The PDK used here is ASAP7 with modified .lib files: the timing, capacitance and power values were changed, while the .lef, .gds and wire RC files are unchanged. All results below are for the modified .lib, and differ from what the original PDK gives.

File: src/rtl/counter8_down.sv
// counter8_down: loadable 3-bit down-counter with an active-low seven-segment
// encoder. It counts 7 -> 0, then wraps to 7 or stops, depending on iOneShot.
// oTc pulses for one cycle when the count reaches 0 by counting down.
// An optional prescaler divides the count rate by PRESCALE_DIV.
// Optional feature macro: COUNTER8_DOWN_BLANK_EN. When it is defined, the
// display is blanked while oDone is set.
module counter8_down #(
  parameter int         PRESCALE_DIV = 1,
  parameter logic [2:0] RESET_VAL    = 3'd7
) (
  input  logic       CLK,
  input  logic       rst_n,
  input  logic       iEn,
  input  logic       iLoad,
  input  logic [2:0] iLoadVal,
  input  logic       iOneShot,
  output logic [2:0] oQ,
  output logic [6:0] oDisplay,
  output logic       oTc,
  output logic       oDone
);

  // The prescaler is never narrower than one bit. With PRESCALE_DIV = 1 the
  // prescaler sits at 0 and every enabled cycle is a tick.
  localparam int            PW      = (PRESCALE_DIV > 1) ? $clog2(PRESCALE_DIV) : 1;
  localparam logic [PW-1:0] PS_LAST = PW'(PRESCALE_DIV - 1);

  // Segment patterns are active-low, with bit order {g,f,e,d,c,b,a}.
  function automatic logic [6:0] seg_code(input logic [2:0] v);
    logic [6:0] s;
    case (v)
      3'd0:    s = 7'h40;
      3'd1:    s = 7'h79;
      3'd2:    s = 7'h24;
      3'd3:    s = 7'h30;
      3'd4:    s = 7'h19;
      3'd5:    s = 7'h12;
      3'd6:    s = 7'h02;
      3'd7:    s = 7'h78;
      default: s = 7'h7F;
    endcase
    return s;
  endfunction

  logic [PW-1:0] ps_q, ps_d;
  logic [2:0]    q_q, q_d;
  logic [6:0]    disp_q, disp_d;
  logic          tc_q, tc_d;
  logic          done_q, done_d;
  logic          tick_s;

  // A tick occurs on the enabled cycle in which the prescaler wraps.
  always_comb begin
    tick_s = iEn && (ps_q == PS_LAST);
  end

  // Prescaler: cleared by a load. It wraps on a tick and holds while disabled.
  always_comb begin
    ps_d = ps_q;
    if (iLoad) begin
      ps_d = '0;
    end else if (tick_s) begin
      ps_d = '0;
    end else if (iEn) begin
      ps_d = ps_q + PW'(1);
    end else begin
      ps_d = ps_q;
    end
  end

  // Count/done/tc next state. A load wins over a tick. A set done flag
  // freezes the count at 0 until the next load.
  always_comb begin
    q_d    = q_q;
    done_d = done_q;
    tc_d   = 1'b0;
    if (iLoad) begin
      q_d    = iLoadVal;
      done_d = 1'b0;
    end else if (tick_s) begin
      if (q_q > 3'd1) begin
        q_d = q_q - 3'd1;
      end else if (q_q == 3'd1) begin
        q_d  = 3'd0;
        tc_d = 1'b1;
        if (iOneShot) begin
          done_d = 1'b1;
        end else begin
          done_d = done_q;
        end
      end else if (done_q) begin
        q_d = q_q;
      end else if (iOneShot) begin
        done_d = 1'b1;
      end else begin
        q_d = 3'd7;
      end
    end else begin
      q_d = q_q;
    end
  end

  // The display is encoded from the next count, so it changes on the same
  // edge as oQ.
  always_comb begin
    disp_d = seg_code(q_d);
`ifdef COUNTER8_DOWN_BLANK_EN
    if (done_d) begin
      disp_d = 7'h7F;
    end else begin
      disp_d = seg_code(q_d);
    end
`else
    disp_d = seg_code(q_d);
`endif
  end

  // State registers. The reset is asynchronous.
  always_ff @(posedge CLK or negedge rst_n) begin
    if (!rst_n) begin
      ps_q   <= '0;
      q_q    <= RESET_VAL;
      disp_q <= seg_code(RESET_VAL);
      tc_q   <= 1'b0;
      done_q <= 1'b0;
    end else begin
      ps_q   <= ps_d;
      q_q    <= q_d;
      disp_q <= disp_d;
      tc_q   <= tc_d;
      done_q <= done_d;
    end
  end

  assign oQ       = q_q;
  assign oDisplay = disp_q;
  assign oTc      = tc_q;
  assign oDone    = done_q;

endmodule

File: config.mk
export PLATFORM = asap7
export DESIGN_NAME = counter8_down
export DESIGN_NICKNAME = d
export VERILOG_FILES = /design/src/rtl/counter8_down.sv
export SDC_FILE = /design/constraint.sdc
export NUM_CORES = 1
export LEC_CHECK = 0
export BUFFER_PORTS_ARGS = -buffer_cell BUFx2_ASAP7_75t_R
export CAP_MARGIN = 20
export CORE_MARGIN = 1.2
export CORE_UTILIZATION = 25
export CORNER = TC
export CTS_CLUSTER_SIZE = 28
export DETAILED_ROUTE_END_ITERATION = 10
export SETUP_SLACK_MARGIN = 50.0
export SYNTH_ARGS = -nofsm -noshare
export SYNTH_HDL_FRONTEND = slang
export SYNTH_SLANG_ARGS = --single-unit
export TC_NLDM_LIB_FILES = /design/modified/asap7sc7p5t_AO_RVT_TT_nldm_211120.lib /design/modified/asap7sc7p5t_INVBUF_RVT_TT_nldm_220122.lib /design/modified/asap7sc7p5t_OA_RVT_TT_nldm_211120.lib /design/modified/asap7sc7p5t_SIMPLE_RVT_TT_nldm_211120.lib /design/modified/asap7sc7p5t_SEQ_RVT_TT_nldm_220123.lib
export TNS_END_PERCENT = 30
File: constraint.sdc
# times in ps, capacitances in fF
create_clock -name CLK -period 220 [get_ports CLK]
set_clock_uncertainty 20 [all_clocks]
set_input_delay 44 -clock CLK [delete_from_list [all_inputs] [get_ports CLK]]
set_output_delay 44 -clock CLK [all_outputs]
set_load 2 [all_outputs]
File: asap7_excerpts/config.mk
# From asap7/config.mk (excerpt)
# A value set with ?= is a default, which the design's own settings replace.
export DONT_USE_CELLS          = *x1p*_ASAP7* *xp*_ASAP7*
export DONT_USE_CELLS          += SDF* ICG*
export PLACE_DENSITY ?= 0.60
export MIN_ROUTING_LAYER       ?= M2
export MIN_CLK_ROUTING_LAYER   ?= M4
export MAX_ROUTING_LAYER       ?= M7
File: asap7_excerpts/tech.lef
# From asap7/lef/asap7_tech_1x_201209.lef (excerpt)
LAYER M1
  TYPE ROUTING ;
  DIRECTION VERTICAL ;
  PITCH 0.036 ;
  WIDTH 0.018 ;
END M1
LAYER M2
  TYPE ROUTING ;
  DIRECTION HORIZONTAL ;
  WIDTH 0.018 ;
  PITCH 0.045 0.036 ;
END M2
LAYER M3
  TYPE ROUTING ;
  DIRECTION VERTICAL ;
  PITCH 0.036 ;
  WIDTH 0.018 ;
END M3
LAYER M4
  TYPE ROUTING ;
  DIRECTION HORIZONTAL ;
  PITCH 0.048 ;
  WIDTH 0.024 ;
END M4
LAYER M5
  TYPE ROUTING ;
  DIRECTION VERTICAL ;
  PITCH 0.048 ;
  WIDTH 0.024 ;
END M5
LAYER M6
  TYPE ROUTING ;
  DIRECTION HORIZONTAL ;
  PITCH 0.064 ;
  WIDTH 0.032 ;
END M6
LAYER M7
  TYPE ROUTING ;
  DIRECTION VERTICAL ;
  PITCH 0.064 ;
  WIDTH 0.032 ;
  TYPE ROUTING ;
  DIRECTION VERTICAL ;
END M7
# From asap7/lef/asap7sc7p5t_28_R_1x_220121a.lef (excerpt)
SITE asap7sc7p5t
  CLASS CORE ;
  SIZE 0.054 BY 0.270 ;
END asap7sc7p5t
File: asap7_excerpts/setRC.tcl
# From asap7/setRC.tcl (excerpt)
# Resistance in kohm and capacitance in fF, per um of wire. Final timing uses extracted values instead.
set_layer_rc -layer M2 -resistance 4.62311E-02 -capacitance 1.84542E-01
set_layer_rc -layer M3 -resistance 3.63251E-02 -capacitance 1.53955E-01
set_layer_rc -layer M4 -resistance 2.03083E-02 -capacitance 1.89434E-01
set_layer_rc -layer M5 -resistance 1.93005E-02 -capacitance 1.71593E-01
set_layer_rc -layer M6 -resistance 1.18619E-02 -capacitance 1.76146E-01
set_layer_rc -layer M7 -resistance 1.25311E-02 -capacitance 1.47030E-01
set_wire_rc -signal -resistance 3.23151E-02 -capacitance 1.73323E-01
set_wire_rc -clock -resistance 5.13971E-02 -capacitance 1.44549E-01
File: asap7_excerpts/modified/cells.lib
/* modified .lib (not the original values) */
/* An excerpt, not the whole library; the values are the modified ones that the flow read. Cells:
   for some kinds of gate, the type with the most instances after synthesis of run 1. It also covers
   part of the worst setup path after synthesis of run 1. Some of that path's arcs have their delay
   table, with only the index points near the path's slews and loads. Where several tables fit an
   arc's edges, the slowest sets its delay; tables that set no delay on this path are left out.
   Further tables are examples, with their first few index points only. Units and nominal
   conditions, the same in each file, are given once. Other cells, attributes and tables are
   omitted. */
/* /design/modified/asap7sc7p5t_AO_RVT_TT_nldm_211120.lib (modified) */
library (asap7sc7p5t_AO_RVT_TT_nldm_211120) {
  delay_model : table_lookup;
  capacitive_load_unit (1,ff);
  leakage_power_unit : "1pW";
  time_unit : "1ps";
  voltage_unit : "1V";
  nom_voltage : 0.7;
  lu_table_template (delay_template_7x7_x1) {
    variable_1 : input_net_transition;
    variable_2 : total_output_net_capacitance;
  }
  cell (AO21x1_ASAP7_75t_R) {
    area : 0.08748;
    leakage_power () {
      value : 171.08;
    }
    pin (Y) {
      direction : output;
      function : "(A1 * A2) + (B)";
      timing () {
        related_pin : "A1";
        timing_sense : positive_unate;
        timing_type : combinational;
        cell_rise (delay_template_7x7_x1) {
          index_1 ("5, 10");
          index_2 ("0.72, 1.44, 2.88");
          values ( \
            "11.4434, 13.6894, 17.7707", \
            "12.2038, 14.4487, 18.5263" \
          );
        }
      }
    }
    pin (A1) {
      direction : input;
      capacitance : 0.544905;
    }
    pin (A2) {
      direction : input;
      capacitance : 0.55862;
    }
    pin (B) {
      direction : input;
      capacitance : 0.559322;
    }
  }
}
/* /design/modified/asap7sc7p5t_INVBUF_RVT_TT_nldm_220122.lib (modified) */
library (asap7sc7p5t_INVBUF_RVT_TT_nldm_211120) {
  lu_table_template (delay_template_7x7_x1) {
    variable_1 : input_net_transition;
    variable_2 : total_output_net_capacitance;
  }
  power_lut_template (power_template_7x7_x1) {
    variable_1 : input_transition_time;
    variable_2 : total_output_net_capacitance;
  }
  cell (BUFx2_ASAP7_75t_R) {
    area : 0.0729;
    leakage_power () {
      value : 293.316;
    }
    pin (Y) {
      direction : output;
      function : "A";
      timing () {
        related_pin : "A";
        timing_sense : positive_unate;
        timing_type : combinational;
        cell_rise (delay_template_7x7_x1) {
          index_1 ("5, 10");
          index_2 ("1.44, 2.88");
          values ( \
            "11.1404, 13.3216", \
            "12.3098, 14.4451" \
          );
        }
      }
    }
    pin (A) {
      direction : input;
      capacitance : 0.528936;
    }
  }
  cell (INVx1_ASAP7_75t_R) {
    area : 0.04374;
    leakage_power () {
      value : 84.9236;
    }
    pin (Y) {
      direction : output;
      function : "!A";
      internal_power () {
        related_pin : "A";
        rise_power (power_template_7x7_x1) {
          index_1 ("5, 10");
          index_2 ("0.72, 1.44, 2.88");
          values ( \
            "0.10334, 0.106043, 0.10787", \
            "0.0988014, 0.101352, 0.102133" \
          );
        }
      }
    }
    pin (A) {
      direction : input;
      capacitance : 0.588932;
    }
  }
  cell (INVx4_ASAP7_75t_R) {
    area : 0.08748;
    pin (Y) {
      direction : output;
      function : "!A";
      timing () {
        related_pin : "A";
        timing_sense : negative_unate;
        timing_type : combinational;
        cell_fall (delay_template_7x7_x1) {
          index_1 ("10, 20, 40");
          index_2 ("2.88, 5.76");
          values ( \
            "8.72457, 11.7142", \
            "11.4312, 15.4121", \
            "14.9714, 20.5379" \
          );
        }
      }
    }
    pin (A) {
      direction : input;
      capacitance : 2.21963;
    }
  }
}
/* /design/modified/asap7sc7p5t_OA_RVT_TT_nldm_211120.lib (modified) */
library (asap7sc7p5t_OA_RVT_TT_nldm_211120) {
  lu_table_template (delay_template_7x7_x1) {
    variable_1 : input_net_transition;
    variable_2 : total_output_net_capacitance;
  }
  cell (OA21x2_ASAP7_75t_R) {
    area : 0.10206;
    pin (Y) {
      direction : output;
      function : "(A1 * B) + (A2 * B)";
      timing () {
        related_pin : "B";
        timing_sense : positive_unate;
        timing_type : combinational;
        when : "(A1 * !A2)";
        cell_rise (delay_template_7x7_x1) {
          index_1 ("20, 40");
          index_2 ("1.44, 2.88, 5.76");
          values ( \
            "28.2603, 32.3708, 39.518", \
            "32.8106, 36.9711, 44.1809" \
          );
        }
      }
    }
    pin (A1) {
      direction : input;
      capacitance : 0.460388;
    }
    pin (A2) {
      direction : input;
      capacitance : 0.48546;
    }
    pin (B) {
      direction : input;
      capacitance : 0.475303;
    }
  }
  cell (OA31x2_ASAP7_75t_R) {
    area : 0.2187;
    leakage_power () {
      value : 338.286;
    }
    pin (Y) {
      direction : output;
      function : "(A1 * B1) + (A2 * B1) + (A3 * B1)";
      timing () {
        related_pin : "A2";
        timing_sense : positive_unate;
        timing_type : combinational;
        cell_rise (delay_template_7x7_x1) {
          index_1 ("5, 10, 20");
          index_2 ("1.44, 2.88, 5.76");
          values ( \
            "29.0463, 33.4649, 40.9342", \
            "30.683, 35.113, 42.5738", \
            "34.1384, 38.5454, 46.0097" \
          );
        }
      }
    }
    pin (A1) {
      direction : input;
      capacitance : 0.731857;
    }
    pin (A2) {
      direction : input;
      capacitance : 0.735643;
    }
    pin (A3) {
      direction : input;
      capacitance : 0.882821;
    }
    pin (B1) {
      direction : input;
      capacitance : 0.416494;
    }
  }
  cell (OAI21x1_ASAP7_75t_R) {
    area : 0.11664;
    pin (Y) {
      direction : output;
      function : "(!A1 * !A2) + (!B)";
      timing () {
        related_pin : "B";
        timing_sense : negative_unate;
        timing_type : combinational;
        when : "(!A1 * A2)";
        cell_rise (delay_template_7x7_x1) {
          index_1 ("5, 10, 20");
          index_2 ("0.72, 1.44");
          values ( \
            "6.58973, 8.26744", \
            "8.51483, 10.3324", \
            "11.2676, 13.7497" \
          );
        }
      }
    }
    pin (A1) {
      direction : input;
      capacitance : 0.923292;
    }
    pin (A2) {
      direction : input;
      capacitance : 0.790573;
    }
    pin (B) {
      direction : input;
      capacitance : 1.03807;
    }
  }
}
/* /design/modified/asap7sc7p5t_SIMPLE_RVT_TT_nldm_211120.lib (modified) */
library (asap7sc7p5t_SIMPLE_RVT_TT_nldm_211120) {
  lu_table_template (delay_template_7x7_x1) {
    variable_1 : input_net_transition;
    variable_2 : total_output_net_capacitance;
  }
  power_lut_template (power_template_7x7_x1) {
    variable_1 : input_transition_time;
    variable_2 : total_output_net_capacitance;
  }
  cell (AND3x1_ASAP7_75t_R) {
    area : 0.08748;
    leakage_power () {
      value : 181.368;
    }
    pin (Y) {
      direction : output;
      function : "(A * B * C)";
    }
    pin (A) {
      direction : input;
      capacitance : 0.424624;
    }
    pin (B) {
      direction : input;
      capacitance : 0.398171;
    }
    pin (C) {
      direction : input;
      capacitance : 0.397649;
    }
  }
  cell (AND4x1_ASAP7_75t_R) {
    area : 0.10206;
    pin (Y) {
      direction : output;
      function : "(A * B * C * D)";
      timing () {
        related_pin : "D";
        timing_sense : positive_unate;
        timing_type : combinational;
        cell_rise (delay_template_7x7_x1) {
          index_1 ("10, 20, 40");
          index_2 ("0.72, 1.44");
          values ( \
            "29.277, 33.2706", \
            "30.7732, 34.7603", \
            "33.27, 37.3097" \
          );
        }
      }
    }
    pin (A) {
      direction : input;
      capacitance : 0.428126;
    }
    pin (B) {
      direction : input;
      capacitance : 0.397815;
    }
    pin (C) {
      direction : input;
      capacitance : 0.395499;
    }
    pin (D) {
      direction : input;
      capacitance : 0.408801;
    }
  }
  cell (MAJx2_ASAP7_75t_R) {
    area : 0.13122;
    leakage_power () {
      value : 424.745;
    }
    pin (Y) {
      direction : output;
      function : "(A * B) + (A * C) + (B * C)";
      timing () {
        related_pin : "A";
        timing_sense : positive_unate;
        timing_type : combinational;
        cell_rise (delay_template_7x7_x1) {
          index_1 ("5, 10, 20");
          index_2 ("1.44, 2.88");
          values ( \
            "20.4981, 24.1354", \
            "21.8934, 25.5235", \
            "24.9531, 28.569" \
          );
        }
      }
    }
    pin (A) {
      direction : input;
      capacitance : 0.591642;
    }
    pin (B) {
      direction : input;
      capacitance : 1.11643;
    }
    pin (C) {
      direction : input;
      capacitance : 0.94942;
    }
  }
  cell (NAND2x1_ASAP7_75t_R) {
    area : 0.08748;
    leakage_power () {
      value : 227.176;
    }
    pin (Y) {
      direction : output;
      function : "(!A) + (!B)";
      timing () {
        related_pin : "A";
        timing_sense : negative_unate;
        timing_type : combinational;
        cell_rise (delay_template_7x7_x1) {
          index_1 ("5, 10");
          index_2 ("0.72, 1.44, 2.88");
          values ( \
            "11.8299, 15.2091, 21.8", \
            "13.7854, 17.2756, 23.8445" \
          );
        }
      }
    }
    pin (A) {
      direction : input;
      capacitance : 1.03969;
    }
    pin (B) {
      direction : input;
      capacitance : 1.03985;
    }
  }
  cell (NOR3x1_ASAP7_75t_R) {
    area : 0.16038;
    leakage_power () {
      value : 144.276;
    }
    pin (Y) {
      direction : output;
      function : "(!A * !B * !C)";
      timing () {
        related_pin : "A";
        timing_sense : negative_unate;
        timing_type : combinational;
        cell_rise (delay_template_7x7_x1) {
          index_1 ("5, 10, 20");
          index_2 ("0.72, 1.44");
          values ( \
            "9.89642, 13.1232", \
            "11.3509, 14.6672", \
            "13.9395, 17.7531" \
          );
        }
      }
    }
    pin (A) {
      direction : input;
      capacitance : 1.36847;
    }
    pin (B) {
      direction : input;
      capacitance : 1.32934;
    }
    pin (C) {
      direction : input;
      capacitance : 1.28461;
    }
  }
  cell (OR3x1_ASAP7_75t_R) {
    area : 0.08748;
    leakage_power () {
      value : 216.342;
    }
    pin (Y) {
      direction : output;
      function : "(A) + (B) + (C)";
      timing () {
        related_pin : "B";
        timing_sense : positive_unate;
        timing_type : combinational;
        cell_fall (delay_template_7x7_x1) {
          index_1 ("5, 10, 20, 40");
          index_2 ("0.72, 1.44");
          values ( \
            "20.5726, 23.2719", \
            "21.4279, 24.1171", \
            "23.2246, 25.9149", \
            "26.5848, 29.3079" \
          );
        }
      }
    }
    pin (A) {
      direction : input;
      capacitance : 0.627;
    }
    pin (B) {
      direction : input;
      capacitance : 0.586246;
    }
    pin (C) {
      direction : input;
      capacitance : 0.586549;
    }
  }
  cell (TIEHIx1_ASAP7_75t_R) {
    area : 0.04374;
    leakage_power () {
      value : 1.2188;
    }
    pin (H) {
      direction : output;
      function : "1";
    }
  }
  cell (XNOR2x2_ASAP7_75t_R) {
    area : 0.16038;
    leakage_power () {
      value : 264.921;
    }
    pin (Y) {
      direction : output;
      function : "(A * B) + (!A * !B)";
      timing () {
        related_pin : "A";
        timing_sense : positive_unate;
        timing_type : combinational;
        when : "B";
        cell_rise (delay_template_7x7_x1) {
          index_1 ("5, 10");
          index_2 ("1.44, 2.88");
          values ( \
            "14.3002, 16.7136", \
            "15.0542, 17.4673" \
          );
        }
      }
      internal_power () {
        related_pin : "B";
        when : "!A";
        rise_power (power_template_7x7_x1) {
          index_1 ("5, 10");
          index_2 ("1.44, 2.88, 5.76");
          values ( \
            "0.621908, 0.631862, 0.641643", \
            "0.61688, 0.626421, 0.635845" \
          );
        }
      }
    }
    pin (A) {
      direction : input;
      capacitance : 0.807304;
    }
    pin (B) {
      direction : input;
      capacitance : 0.780489;
    }
  }
}
/* /design/modified/asap7sc7p5t_SEQ_RVT_TT_nldm_220123.lib (modified) */
library (asap7sc7p5t_SEQ_RVT_TT_nldm_220123) {
  lu_table_template (delay_template_7x7) {
    variable_1 : input_net_transition;
    variable_2 : total_output_net_capacitance;
  }
  power_lut_template (passive_power_template_7x1) {
    variable_1 : input_transition_time;
  }
  cell (DFFASRHQNx1_ASAP7_75t_R) {
    area : 0.37908;
    leakage_power () {
      value : 403.977;
    }
    pin (QN) {
      direction : output;
      function : "IQN";
      timing () {
        related_pin : "CLK";
        timing_sense : non_unate;
        timing_type : rising_edge;
        cell_rise (delay_template_7x7) {
          index_1 ("5, 10, 20");
          index_2 ("1.44, 2.88, 5.76");
          values ( \
            "38.4014, 44.2011, 53.7939", \
            "39.573, 45.3767, 54.9701", \
            "41.8664, 47.6639, 57.254" \
          );
        }
      }
    }
    pin (CLK) {
      direction : input;
      capacitance : 0.342545;
      internal_power () {
        when : "(!D * !RESETN * !SETN * !QN)";
        rise_power (passive_power_template_7x1) {
          index_1 ("5, 10, 20");
          values ( \
            "0.19492, 0.192799, 0.189236" \
          );
        }
      }
    }
    pin (D) {
      direction : input;
      capacitance : 0.415642;
    }
    pin (RESETN) {
      direction : input;
      capacitance : 0.547445;
    }
    pin (SETN) {
      direction : input;
      capacitance : 0.798793;
    }
    ff (IQN,IQNN) {
      clear : "!SETN";
      clocked_on : "CLK";
      next_state : "!D";
      preset : "!RESETN";
    }
  }
}
# results with the modified .lib
; ---- Word-level counts from Yosys, hierarchy flattened
; Memories as Yosys holds them, arrays and structs flattened. A register that Yosys moved wholly into a read port is not among the register bits.
; Cells that the tools add are included.
[op_classes]
addsub = 2
order_cmp = 1
n_eq_ne = 3
mux = 20
n_bitwise = 1
reduce_logical = 5
[ops]
columns = cell, n
row1 = 3-bit two-way mux, 6
row2 = 1-bit two-way mux, 14
row3 = 3-bit by 1-bit == test with 1-bit output (second input constant), 1
row4 = 3-bit by 1-bit > comparator with 1-bit output (second input constant), 1
row5 = 3-bit != test (second input constant), 1
row6 = 3-bit AND reduction, 1
row7 = 3-bit nonzero test, 1
row8 = 3-bit by 1-bit subtractor with 3-bit output (second input constant), 1
row9 = 2-bit != test (second input constant), 1
row10 = 2-bit nonzero test, 1
row11 = 1-bit adder (second input constant), 1
row12 = 1-bit logical AND, 1
row13 = 1-bit logical NOT, 1
row14 = 1-bit NOT, 1
[word_totals]
register_bits = 6
mem_bits_ro = 56
in_bits = 8
output_inout_bits = 12
word_cells = 37
mem_count = 1
[mem_list]
columns = name, depth, width, read_ports, rd_ports_with_merged_regs, write_ports, line_no
row1 = (name not given), 8, 7, 1, 1, 0, 31  ; case (v)

; ---- Depth between registers and ports, before layout
; Gate-level depths: netlist of run 1.
[logic_depth]
depth_word = 6
ltp_mapped = 8
depth_no_buf = 6

; ---- Worst setup path before layout of run 1
; Ideal clock, no wire load.
[synth_path]
path_type = register to register
from = register q_q[2] (netlist: oQ[2])
to = register disp_q[3] (netlist: oDisplay[3])
setup_ps = 16.9
arrival_time_ps = 193.6
required_ps = 183.1
setup_slack_ps = -10.5
path_stages_with_launch = 7
path_buffers = 0
period_less_slack_ps = 230.5
path_cell_list = DFFASRHQNx1 AND4x1 OA21x2 OA31x2 INVx4 OR3x1 OAI21x1
[synth_via]
word_cells_on_any_way = 9
classes_between = add/sub (1) / order compare (1) / eq/ne (1) / mux (6)
[synth_lines]
columns = element, line_no
row1 = start: declaration, 46  ; logic [2:0] q_q, q_d;
row2 = start signal: assignment, 128  ; q_q <= q_d;
row3 = "parallel branches: the longest is 2 deep, another holds 3-bit by 1-bit > comparator with 1-bit output", n/a
row4 = 3-bit two-way mux (*), 81  ; if (q_q > 3'd1) begin
row5 = 3-bit two-way mux (*), 80  ; end else if (tick_s) begin
row6 = 3-bit two-way mux (*), 77  ; if (iLoad) begin
row7 = named net q_d[1], 46
row8 = end: declaration, 47  ; logic [6:0] disp_q, disp_d;
; Mark *: on every way through the listed nets, which the timed path passes.
; A chain may end at the register's enable or synchronous reset.

; ---- Final worst setup path of run 1
[layout_path]
from = register q_q[1] (netlist: oQ[1])
to = register disp_q[3] (netlist: oDisplay[3])
[layout_via]
elab_chain_len = 6
word_cells_on_any_way = 9
classes_between = add/sub (1) / order compare (1) / eq/ne (1) / mux (6)
[layout_lines]
columns = element, line_no
row1 = "parallel branches: the longest is 4 deep, another holds 3-bit by 1-bit subtractor with 3-bit output", n/a
row2 = 3-bit two-way mux (*), 80
row3 = 3-bit two-way mux (*), 77
row4 = named net q_d[1], 46
; Marks and branches as above.

; ---- Cells and area after synthesis of run 1, for the excerpt's cell types
[synth_cells_by_type]
columns = cell, n, total_area_um2
row1 = INVx1, 17, 0.744
row2 = DFFASRHQNx1, 13, 4.928
row3 = AND3x1, 4, 0.350
row4 = AO21x1, 4, 0.350
row5 = XNOR2x2, 3, 0.481
row6 = AND4x1, 3, 0.306
row7 = NAND2x1, 3, 0.262
row8 = BUFx2, 3, 0.219
row9 = OA31x2, 2, 0.437
row10 = OA21x2, 2, 0.204
row11 = OR3x1, 2, 0.175
row12 = NOR3x1, 1, 0.160
row13 = MAJx2, 1, 0.131
row14 = OAI21x1, 1, 0.117
row15 = INVx4, 1, 0.087
row16 = TIEHIx1, 1, 0.044
row17 = other types (5), 8, 0.787
row18 = total, 69, 9.783

; ---- Slew, load and delay along the worst setup path after synthesis of run 1
; Ideal clock, no wire load.
[synth_launch]
path_type = register to register
launch_clock_arrival_ps = 0.0
[synth_arcs]
columns = cell, pins, edges, in_slew_ps, fanout, output_load_fF, cell_delay_ps, out_arrival_ps
row1 = DFFASRHQNx1, CLK->QN, rise->rise, 0.0, 5, 3.71, 45.8, 45.8
row2 = AND4x1, D->Y, rise->rise, 31.4, 3, 1.43, 36.2, 82.0
row3 = OA21x2, B->Y, rise->rise, 20.1, 1, 0.72, 26.2, 108.2
row4 = OA31x2, A2->Y, rise->rise, 10.4, 6, 5.60, 42.3, 150.5
row5 = INVx4, A->Y, rise->fall, 34.7, 4, 1.78, 12.1, 162.6
row6 = OR3x1, B->Y, fall->fall, 12.8, 1, 1.04, 23.1, 185.7
row7 = OAI21x1, B->Y, fall->rise, 10.6, 1, 0.42, 7.9, 193.6
[synth_path_end]
arrival_time_ps = 193.6
required_ps = 183.1
setup_slack_ps = -10.5

# results with the modified .lib
==> impl_metrics.csv, run 1 <==
group,metric,value,unit
worst_setup_path,worstReg2RegStart,"oQ[1]",
floorplan,die_area,74.9,um2
global_routing,grt_max_degree,14,
floorplan,core-area,36.9,um2
worst_setup_path,worstPathRequired,212,ps
synth,synth_compound_area_share,14.0,%
worst_setup_path,crit_arrival,212,ps
routing,dr.first_iter.drc_count,11,
cts,clkTransAtPathRegs,13,ps
routing,drcViolationCount,0,
final_layout,stdcell_count,158,
timing,setup_viol,0,
routing,vias,698,
power_and_ir_drop,report.power.total,0.167,mW
timing,min_period_over_period,99.7,%
synth,ys_ff_latch,13,
timing,tightest_slew,34.0,ps
final_layout,nets,123,
synth,synth_comb_area_leader,"simple AND/OR/NAND/NOR gates",
worst_setup_path,r2r_setup_slack,0.6,ps
cts,cts_inserted_buffers,3,
final_layout,fin_util,38.8,%
power_and_ir_drop,seqPwrFrac,30.7,%
routing,vias_per_cell,4.42,
synth,synthCells,69,
timing,rsz0062_at_grt,"yes",
final_layout,syn2layout_area_growth,46.2,%
status,status,"completed",
power_and_ir_drop,power.leakage,16.5,nW
routing,first_pass_iters,3,
worst_setup_path,r2r-end,"oDisplay[3]",
timing,whs,9.31,ps
synth,ys_warn_count,1,
routing,wl_per_cell,1.06,um
power_and_ir_drop,peakVddDrop,0.00255,V
synth,synth_seq_area_share,50.4,%
synth,synth_fa_ha_area_share,1.34,%
floorplan,rows,22,
synth,ys_types,21,
power_and_ir_drop,switching_share,31.7,%
floorplan,die_w,8.66,um
global_routing,grt_overflow,0,
final_layout,drive_gt1_share,48.2,%
power_and_ir_drop,power.density,11700,mW/mm2
worst_setup_path,setup.worst_path.class,"flop to flop",
run,cap_violations,0,
worst_setup_path,ff2ff_path_depth,6,
synth,syn_area,9.78,um2
routing,ant_nets,0,
global_routing,grtUsageTotal,2.82,%
synth,post_synth.cell_area_avg,0.142,um2
power_and_ir_drop,combPwrFrac,44.8,%
timing,fmax,4560,MHz
power_and_ir_drop,p_clk_share,24.5,%
power_and_ir_drop,p_int,0.114,mW
timing,maxSlewViolCount,0,
cts,insertion_delay,25,ps
cts,root_buffer,"BUFx2",
timing,min_period,219,ps
final_layout,diodes,0,
floorplan,start_util,26.5,%
global_routing,grt_pass1_wl,267,um
routing,drt_wl_total,167,um
placed_design,placed_cells,151,
hold_path,hold_path.class,"input port to asynchronous set/reset pin",
worst_setup_path,endpoint_kind,"flop",
floorplan,fp.dieH,8.66,um
timing,fin_setup_tns,0,ps
timing,slew_headroom,89.4,%
worst_setup_path,worstSetupStartpointType,"flop",
power_and_ir_drop,p_sw,0.0530,mW
cts,clock_path_buffers,2,
synth,synthSimpleGateAreaFrac,15.5,%
placed_design,portBuffers,19,
cts,cts_tree,"built",
synth,synth_xor_area_share,4.92,%
placed_design,place_congestion,0.475,
worst_setup_path,critPathMaxFanout,5,
floorplan,io_pins,20,
cts,htree_levels,1,
global_routing,grt_pass1_vias,634,
timing,hold_violations,0,
cts,cts_num_sinks,13,
placed_design,hpwl,141,um
[worst max path at each step]
stage,start,slack [ps],cells past startpoint,to
after global routing,oQ[1],-6,6,oDisplay[3]
final,oQ[1],0.6,6,oDisplay[3]
after floorplan,oQ[2],-9,6,oDisplay[3]
after detailed placement,iEn,-16,7,oDisplay[3]
after global placement,iEn,-16,7,oDisplay[3]
after CTS,oQ[1],0.7,6,oDisplay[3]
[placed cells by master, fill, tap and decap left out]
cell,n
AOI21x1,1
AND3x1,3
AND2x2,3
NOR3x1,1
OA21x2,2
INVx4,1
AO221x2,1
MAJx2,1
INVx2,4
AND3x4,1
NAND2x1,3
OAI21x1,1
AND4x1,3
XNOR2x2,3
DFFASRHQNx1,13
BUFx3,15
OA31x2,2
OR3x1,2
TIEHIx1,13
AO21x1,4
BUFx2,22
INVx1,15
[power groups by stage]
stage	clock network, mW	logic, mW	registers [mW]
after floorplan	0	0.0436	0.0524
after detailed placement	0	0.0713	0.0520
after global placement	0	0.0710	0.0520
after global routing	0.0450	0.0788	0.0518
final	0.0409	0.0750	0.0514
after CTS	0.0425	0.0742	0.0514
[cell usage after synthesis, drive strengths merged]
library cell	instances	area, um2
AND2	3	0.262
AND3	4	0.350
AND4	3	0.306
AO21	4	0.350
AO221	1	0.146
AOI21	1	0.117
BUF	4	0.365
DFFASRHQN	13	4.93
INV	20	0.948
MAJ	1	0.131
NAND2	3	0.262
NOR3	1	0.160
OA21	2	0.204
OA31	2	0.437
OAI21	1	0.117
OR3	2	0.175
TIEHI	1	0.0437
XNOR2	3	0.481
[layer usage]
metal | GRT usage (%) | routed length [um]
M2 | 5.83 | 66
M4 | 1.51 | 9
M3 | 5.15 | 81
M7 | 0 | 0
M6 | 0 | 0
M5 | 1.41 | 10
[per-stage QoR]
stage	area, um2	setup WS [ps]
after floorplan	10.3	-8.91
after global routing	14.3	-6.37
after CTS	14.2	0.712
after global placement	13.6	-16.0
final	14.3	0.598
after detailed placement	13.6	-16.2
[area by class of cell]
cell class,count,area (um2)
Fill cell,204,22.6
Sequential cell,13,4.93
Multi-Input combinational cell,31,3.63
Timing Repair Buffer,33,2.62
Tap cell,44,1.28
Inverter,20,0.977
Tie cell,13,0.569
Clock buffer,4,0.292
[logic make-up (layout without fill, tap and decap cells)]
group           after synthesis  in the layout
compound gates               11             11
xor+xnor                      3              3
fa+ha+maj                     1              1
buf+inv                      24             57
flops                        13             13
other cells                   1             13
simple gates                 16             16
[critical path: stages (launching register included)]
cell and delay [ps]:
DFFASRHQNx1 42, AND4x1 33, OA21x2 28, OA31x2 40
INVx4 13, OR3x1 22, OAI21x1 8
[sequential cells by signal (all words and copies together) (netlist names)]
register	count
oQ	3
oDisplay	7
oTc	1
oDone	1
ps_q	1
[repair_timing]
action,CTS,global route
endpoints found under the hold margin,2,0
hold buffers,1,0
pin swaps,5,5
resized for setup,3,3
setup endpoints to repair,12,14
setup buffers,1,1
No activity file was read; power rests on OpenSTA's default activity.
==> inputs of run 2 (changes only) <==
- CORE_UTILIZATION: 25 -> 46
- PLACE_DENSITY: default -> 0.74
# results with the modified .lib
==> run 2 against run 1 <==
Effect of this change:
- routed wire length up 7.2%
- flip-flop and latch count is the same
- critical endpoint is now oDisplay[6]
- fmax grew 2.6%
- register-to-register slack gained 6 ps
- final area decreased by 1.9%
==> impl_metrics.csv, run 2 (same netlist as run 1, synthesis figures left out) <==
group,metric,value,unit
status,status,"completed",
cts,cts_inserted_buffers,3,
timing,fmax,4680,MHz
cts,clkTransAtPathRegs,14,ps
final_layout,syn2layout_area_growth,43.4,%
global_routing,grt_pass1_wl,318,um
run,cap_violations,0,
timing,tightest_slew,33.7,ps
final_layout,final_common_cell,"BUFx2",
worst_setup_path,startpoint,"ps_q",
worst_setup_path,slowest_stage,"DFFASRHQNx1",
routing,vias,725,
hold_path,hold_path.class,"input port to asynchronous set/reset pin",
worst_setup_path,cp_slowest_stage_delay,39,ps
cts,clock_path_buffers,2,
timing,min_period_over_period,97.2,%
global_routing,grtUsageTotal,5.07,%
worst_setup_path,setup.worst_path.class,"flop to flop",
worst_setup_path,crit_arrival,207,ps
power_and_ir_drop,peakVddDrop,0.00504,V
worst_setup_path,worstSetupStartpointType,"flop",
worst_setup_path,critPathMaxFanout,4,
final_layout,stdcell_count,145,
placed_design,hpwl,143,um
cts,cts_num_sinks,13,
worst_setup_path,crit_chain,"BUFx3, AND3x4, XNOR2x2, OA31x2, INVx4, AND3x1, AO21x1",
final_layout,nets,122,
final_layout,final_cell_mix,"BUFx2, INVx1, BUFx3, DFFASRHQNx1, TIEHIx1",
routing,dr.first_iter.drc_count,16,
routing,wl_per_cell,1.23,um
timing,hold_violations,0,
cts,cts_tree,"built",
final_layout,multiInputGateArea,3.69,um2
routing,vias_per_cell,5.00,
routing,first_pass_iters,2,
cts,htree_levels,1,
final_layout,fillers,100,
floorplan,fp.dieH,7.01,um
timing,fin_setup_tns,0,ps
floorplan,die_area,49.2,um2
placed_design,pre_cts_ws,-17.2,ps
placed_design,placed_cells,137,
floorplan,core-area,19.6,um2
worst_setup_path,critPathTopFamily,"simple AND/OR/NAND/NOR gates",
timing,maxSlewViolCount,0,
worst_setup_path,worstPathRequired,214,ps
global_routing,grt_pass1_vias,726,
final_layout,drive_gt1_share,47.8,%
timing,worst_slack,6.13,ps
floorplan,start_util,49.9,%
power_and_ir_drop,power.density,12300,mW/mm2
final_layout,largest_reg_flops,7,
routing,drt_wl_total,179,um
timing,slew_headroom,89.5,%
worst_setup_path,endpoint_kind,"flop",
routing,drcViolationCount,0,
routing,ant_nets,0,
floorplan,rows,16,
cts,root_buffer,"BUFx2",
power_and_ir_drop,power.leakage,16.8,nW
timing,min_period,214,ps
worst_setup_path,worstReg2RegStart,"ps_q",
placed_design,portBuffers,19,
floorplan,io_pins,20,
global_routing,grt_overflow,0,
timing,setup_viol,0,
floorplan,die_w,7.01,um
cts,insertion_delay,25,ps
final_layout,diodes,0,
placed_design,place_congestion,0.465,
worst_setup_path,crit_buf_inv,2,
global_routing,grt_max_degree,14,
final_layout,regArea,4.93,um2
timing,rsz0062_at_grt,"yes",
==> run 2: worst paths after layout <==
path	cells after the start	slack [ps]	to
max in group asynchronous	2	149	oQ[1]
setup reg to reg	7	6	oDisplay[6]
min in group CLK	3	20	ps_q
hold / removal	2	8	oDisplay[1]
setup / recovery	7	6	oDisplay[6]
hold reg to reg	3	37	ps_q
==> run 2: area by class of cell <==
type                            count  share of cell area [%]
Clock buffer                        4                    2.08
Sequential cell                    13                    35.1
Inverter                           20                    7.17
Multi-Input combinational cell     31                    26.3
Tap cell                           32                    6.65
Tie cell                           13                    4.05
Timing Repair Buffer               32                    18.6
==> run 2: timing repair <==
action,4_1_cts,5_1_grt
setup endpoints to repair,10,13
pin swaps,5,4
setup buffers,3,0
hold buffers,1,0
resized for setup,2,10
endpoints found under the hold margin,3,0
==> run 2: per-layer routing <==
layer / up-vias / GRT usage (%) / wire length [um]
M6: 0 / 0 / 0
M3: 37 / 11.8 / 96
M1: 285 / - / -
M2: 386 / 8.53 / 56
M5: 0 / 2.24 / 13
M7: - / 0 / 0
M4: 17 / 2.02 / 12
==> run 2: through the flow <==
stage               hold WS (ps)  util, %  total power, mW  cell area (um2)
floorplan                   5.87        -           0.0960             10.3
global placement            26.3     66.6            0.122             13.0
detailed placement          27.0     66.6            0.122             13.0
CTS                         8.67     70.5            0.169             13.8
global route                8.58     71.6            0.180             14.0
finish                      7.80     71.6            0.173             14.0
==> run 2: report_power, final <==
group | internal (mW) | leakage [nW] | total (mW) | switching [mW]
sequential | 0.0474 | 2.98 | 0.0513 | 0.00383
clock | 0.0234 | 0.587 | 0.0421 | 0.0187
combinational | 0.0463 | 13.2 | 0.0797 | 0.0334
total | 0.117 | 16.8 | 0.173 | 0.0559
==> run 2: worst register-to-register path: cells and delay by family (launching register included) <==
kind | cells | stage delay [ps]
compound gates | 2 | 46
flops | 1 | 39
xor+xnor | 1 | 22
simple gates | 2 | 47
buf+inv | 2 | 28
==> inputs of run 3 (changes only) <==
- CORE_ASPECT_RATIO: default -> 1.2
- CTS_CLUSTER_DIAMETER: default -> 25
# results with the modified .lib
==> run 3 against run 2 <==
Effect of this change:
- the flow now finishes with violations (negative setup slack)
- first-iteration DRC count is 81% lower
- utilization shrank 0.94 points
- global-route usage fell by 0.76 points
- final area is 1.8% higher
- clock power grew 12%
- sequential share of layout area decreased by 0.61 points
- worst setup slack got worse by 6.3 ps
- clock-buffer cell count unchanged
- routed wire length is 6.1% lower
- fmax fell by 2.8%
- register-to-register slack worse by 6 ps
==> impl_metrics.csv, run 3 (same netlist as run 1, synthesis figures left out) <==
group,metric,value,unit
status,status,"finished, violations left",
status,violations,"negative setup slack",
cts,cts_num_sinks,13,
worst_setup_path,ff2ff_path_depth,6,
power_and_ir_drop,seqPwrFrac,28.8,%
worst_setup_path,worstPathRequired,213,ps
timing,fin_setup_tns,-0.147,ps
routing,drt-m2-wl,54,um
floorplan,core-area,20.2,um2
timing,rsz0062_at_grt,"yes",
global_routing,grt_overflow,0,
final_layout,final_common_cell,"BUFx2",
cts,clock_path_buffers,2,
worst_setup_path,worstReg2RegStart,"oQ[1]",
final_layout,regArea,4.93,um2
cts,cts_tree,"built",
power_and_ir_drop,peakVddDrop,0.00459,V
worst_setup_path,r2r_setup_slack,-0.1,ps
worst_setup_path,critPathMaxFanout,6,
routing,ant_nets,0,
power_and_ir_drop,p_sw,0.0557,mW
placed_design,portBuffers,19,
worst_setup_path,critPathTopFamily,"compound AO/OA/AOI/OAI gates",
routing,first_pass_iters,2,
cts,clkTransAtPathRegs,13,ps
cts,insertion_delay,25,ps
routing,vias,707,
final_layout,drive_gt1_share,50.9,%
floorplan,die_area,49.2,um2
worst_setup_path,slowest_stage,"DFFASRHQNx1",
final_layout,multiInputGateArea,3.63,um2
run,cap_violations,0,
worst_setup_path,crit_arrival,214,ps
final_layout,final_cell_mix,"BUFx2, BUFx3, DFFASRHQNx1, TIEHIx1, INVx1",
hold_path,hold_path.class,"input port to asynchronous set/reset pin",
floorplan,start_util,48.4,%
global_routing,grt_pass1_wl,274,um
timing,worst_slack,-0.147,ps
power_and_ir_drop,combPwrFrac,44.6,%
power_and_ir_drop,p_clk_share,26.6,%
power_and_ir_drop,switching_share,31.4,%
worst_setup_path,r2r-end,"oDisplay[3]",
worst_setup_path,worstSetupStartpointType,"flop",
power_and_ir_drop,power.leakage,17.3,nW
timing,min_period,220,ps
worst_setup_path,cp_slowest_stage_delay,42,ps
routing,drcViolationCount,0,
worst_setup_path,endpoint_kind,"flop",
global_routing,grt_pass1_vias,713,
timing,setup_viol,1,
routing,drt_wl_total,168,um
global_routing,grtUsageTotal,4.30,%
final_layout,largest_reg_flops,7,
placed_design,place_congestion,0.469,
final_layout,syn2layout_area_growth,45.9,%
routing,wl_per_cell,1.12,um
worst_setup_path,crit_chain,"AND4x1, OA21x2, OA31x2, INVx4, OR3x1, OAI21x1",
placed_design,hpwl,144,um
worst_setup_path,crit_buf_inv,1,
cts,cts_inserted_buffers,3,
timing,whs,8.01,ps
timing,hold_violations,0,
floorplan,die_w,6.61,um
routing,dr_wl_m4,10,um
timing,fmax,4540,MHz
routing,vias_per_cell,4.71,
timing,min_period_over_period,100,%
power_and_ir_drop,power.density,12400,mW/mm2
routing,dr_wl_m3,94,um
timing,tightest_slew,37.0,ps
floorplan,rows,18,
final_layout,nets,123,
floorplan,io_pins,20,
cts,htree_levels,1,
timing,slew_headroom,88.5,%
routing,dr.first_iter.drc_count,3,
cts,root_buffer,"BUFx2",
floorplan,fp.dieH,7.45,um
global_routing,grt_max_degree,14,
timing,maxSlewViolCount,0,
power_and_ir_drop,p_int,0.122,mW
worst_setup_path,setup.worst_path.class,"flop to flop",
final_layout,fillers,115,
final_layout,diodes,0,
final_layout,fin_util,70.6,%
-- run 3: changes by cell type in the layout (fill, tap and decap cells not counted) --
cell and change:
INVx1 -3, AND2x2 +1, AND2x4 -1, BUFx3 +2, INVx2 +3, BUFx2 -2, BUFx4f +1
-- run 3: worst register-to-register path, stage delays in order, from the launching register on --
cell and delay (ps):
DFFASRHQNx1 42, AND4x1 33, OA21x2 27, OA31x2 42, INVx4 14, OR3x1 23
OAI21x1 8
-- run 3: final cells by class --
class	instances	area share, %
Timing Repair Buffer	33	19.0
Sequential cell	13	34.5
Inverter	20	7.35
Tie cell	13	3.98
Tap cell	36	7.35
Multi-Input combinational cell	31	25.4
Clock buffer	4	2.35
-- run 3: what timing repair did --
| action | in CTS | in global routing |
|---|---|---|
| endpoints found under the hold margin | 3 | 0 |
| gates resized for setup | 8 | 6 |
| setup buffers | 1 | 3 |
| hold buffers | 1 | 0 |
| setup endpoints to repair | 11 | 14 |
| pin swaps | 5 | 3 |
-- run 3: metal layers --
layer  vias up  track usage (%)  share of wire [%]
M7           -                0                  0
M6           0                0                  0
M5           0             1.85                5.4
M4          15             1.65                6.0
M3          33             9.88                 56
M2         372             7.33                 32
M1         287                -                  -
-- run 3: metrics by stage --
step | power [mW] | cell area (um2) | cells | setup slack (ps)
finish | 0.177 | 14.3 | 150 | -0.147
global route | 0.184 | 14.3 | 150 | -5.08
detailed placement | 0.122 | 13.2 | 141 | -18.6
CTS | 0.173 | 13.9 | 147 | 0.327
floorplan | 0.0960 | 10.3 | 81 | -8.91
global placement | 0.122 | 13.2 | 141 | -14.1
-- run 3: worst max path at each step --
stage	start	to	slack, ps	cells after the start
after floorplan	oQ[2]	oDisplay[3]	-9	6
after global placement	iEn	oDisplay[3]	-14	7
after detailed placement	iEn	oDisplay[3]	-19	7
after CTS	oQ[1]	oDisplay[3]	0.3	6
after global routing	oQ[1]	oDisplay[3]	-5	6
final	oQ[1]	oDisplay[3]	-0.1	6
-- run 3: power by group through the flow --
stage | Clock, mW | Combinational, mW | Sequential [mW]
4_1_cts | 0.0474 | 0.0739 | 0.0518
3_3_place_gp | 0 | 0.0697 | 0.0519
6_report | 0.0472 | 0.0792 | 0.0511
2_1_floorplan | 0 | 0.0436 | 0.0524
5_1_grt | 0.0492 | 0.0832 | 0.0515
3_5_place_dp | 0 | 0.0702 | 0.0522
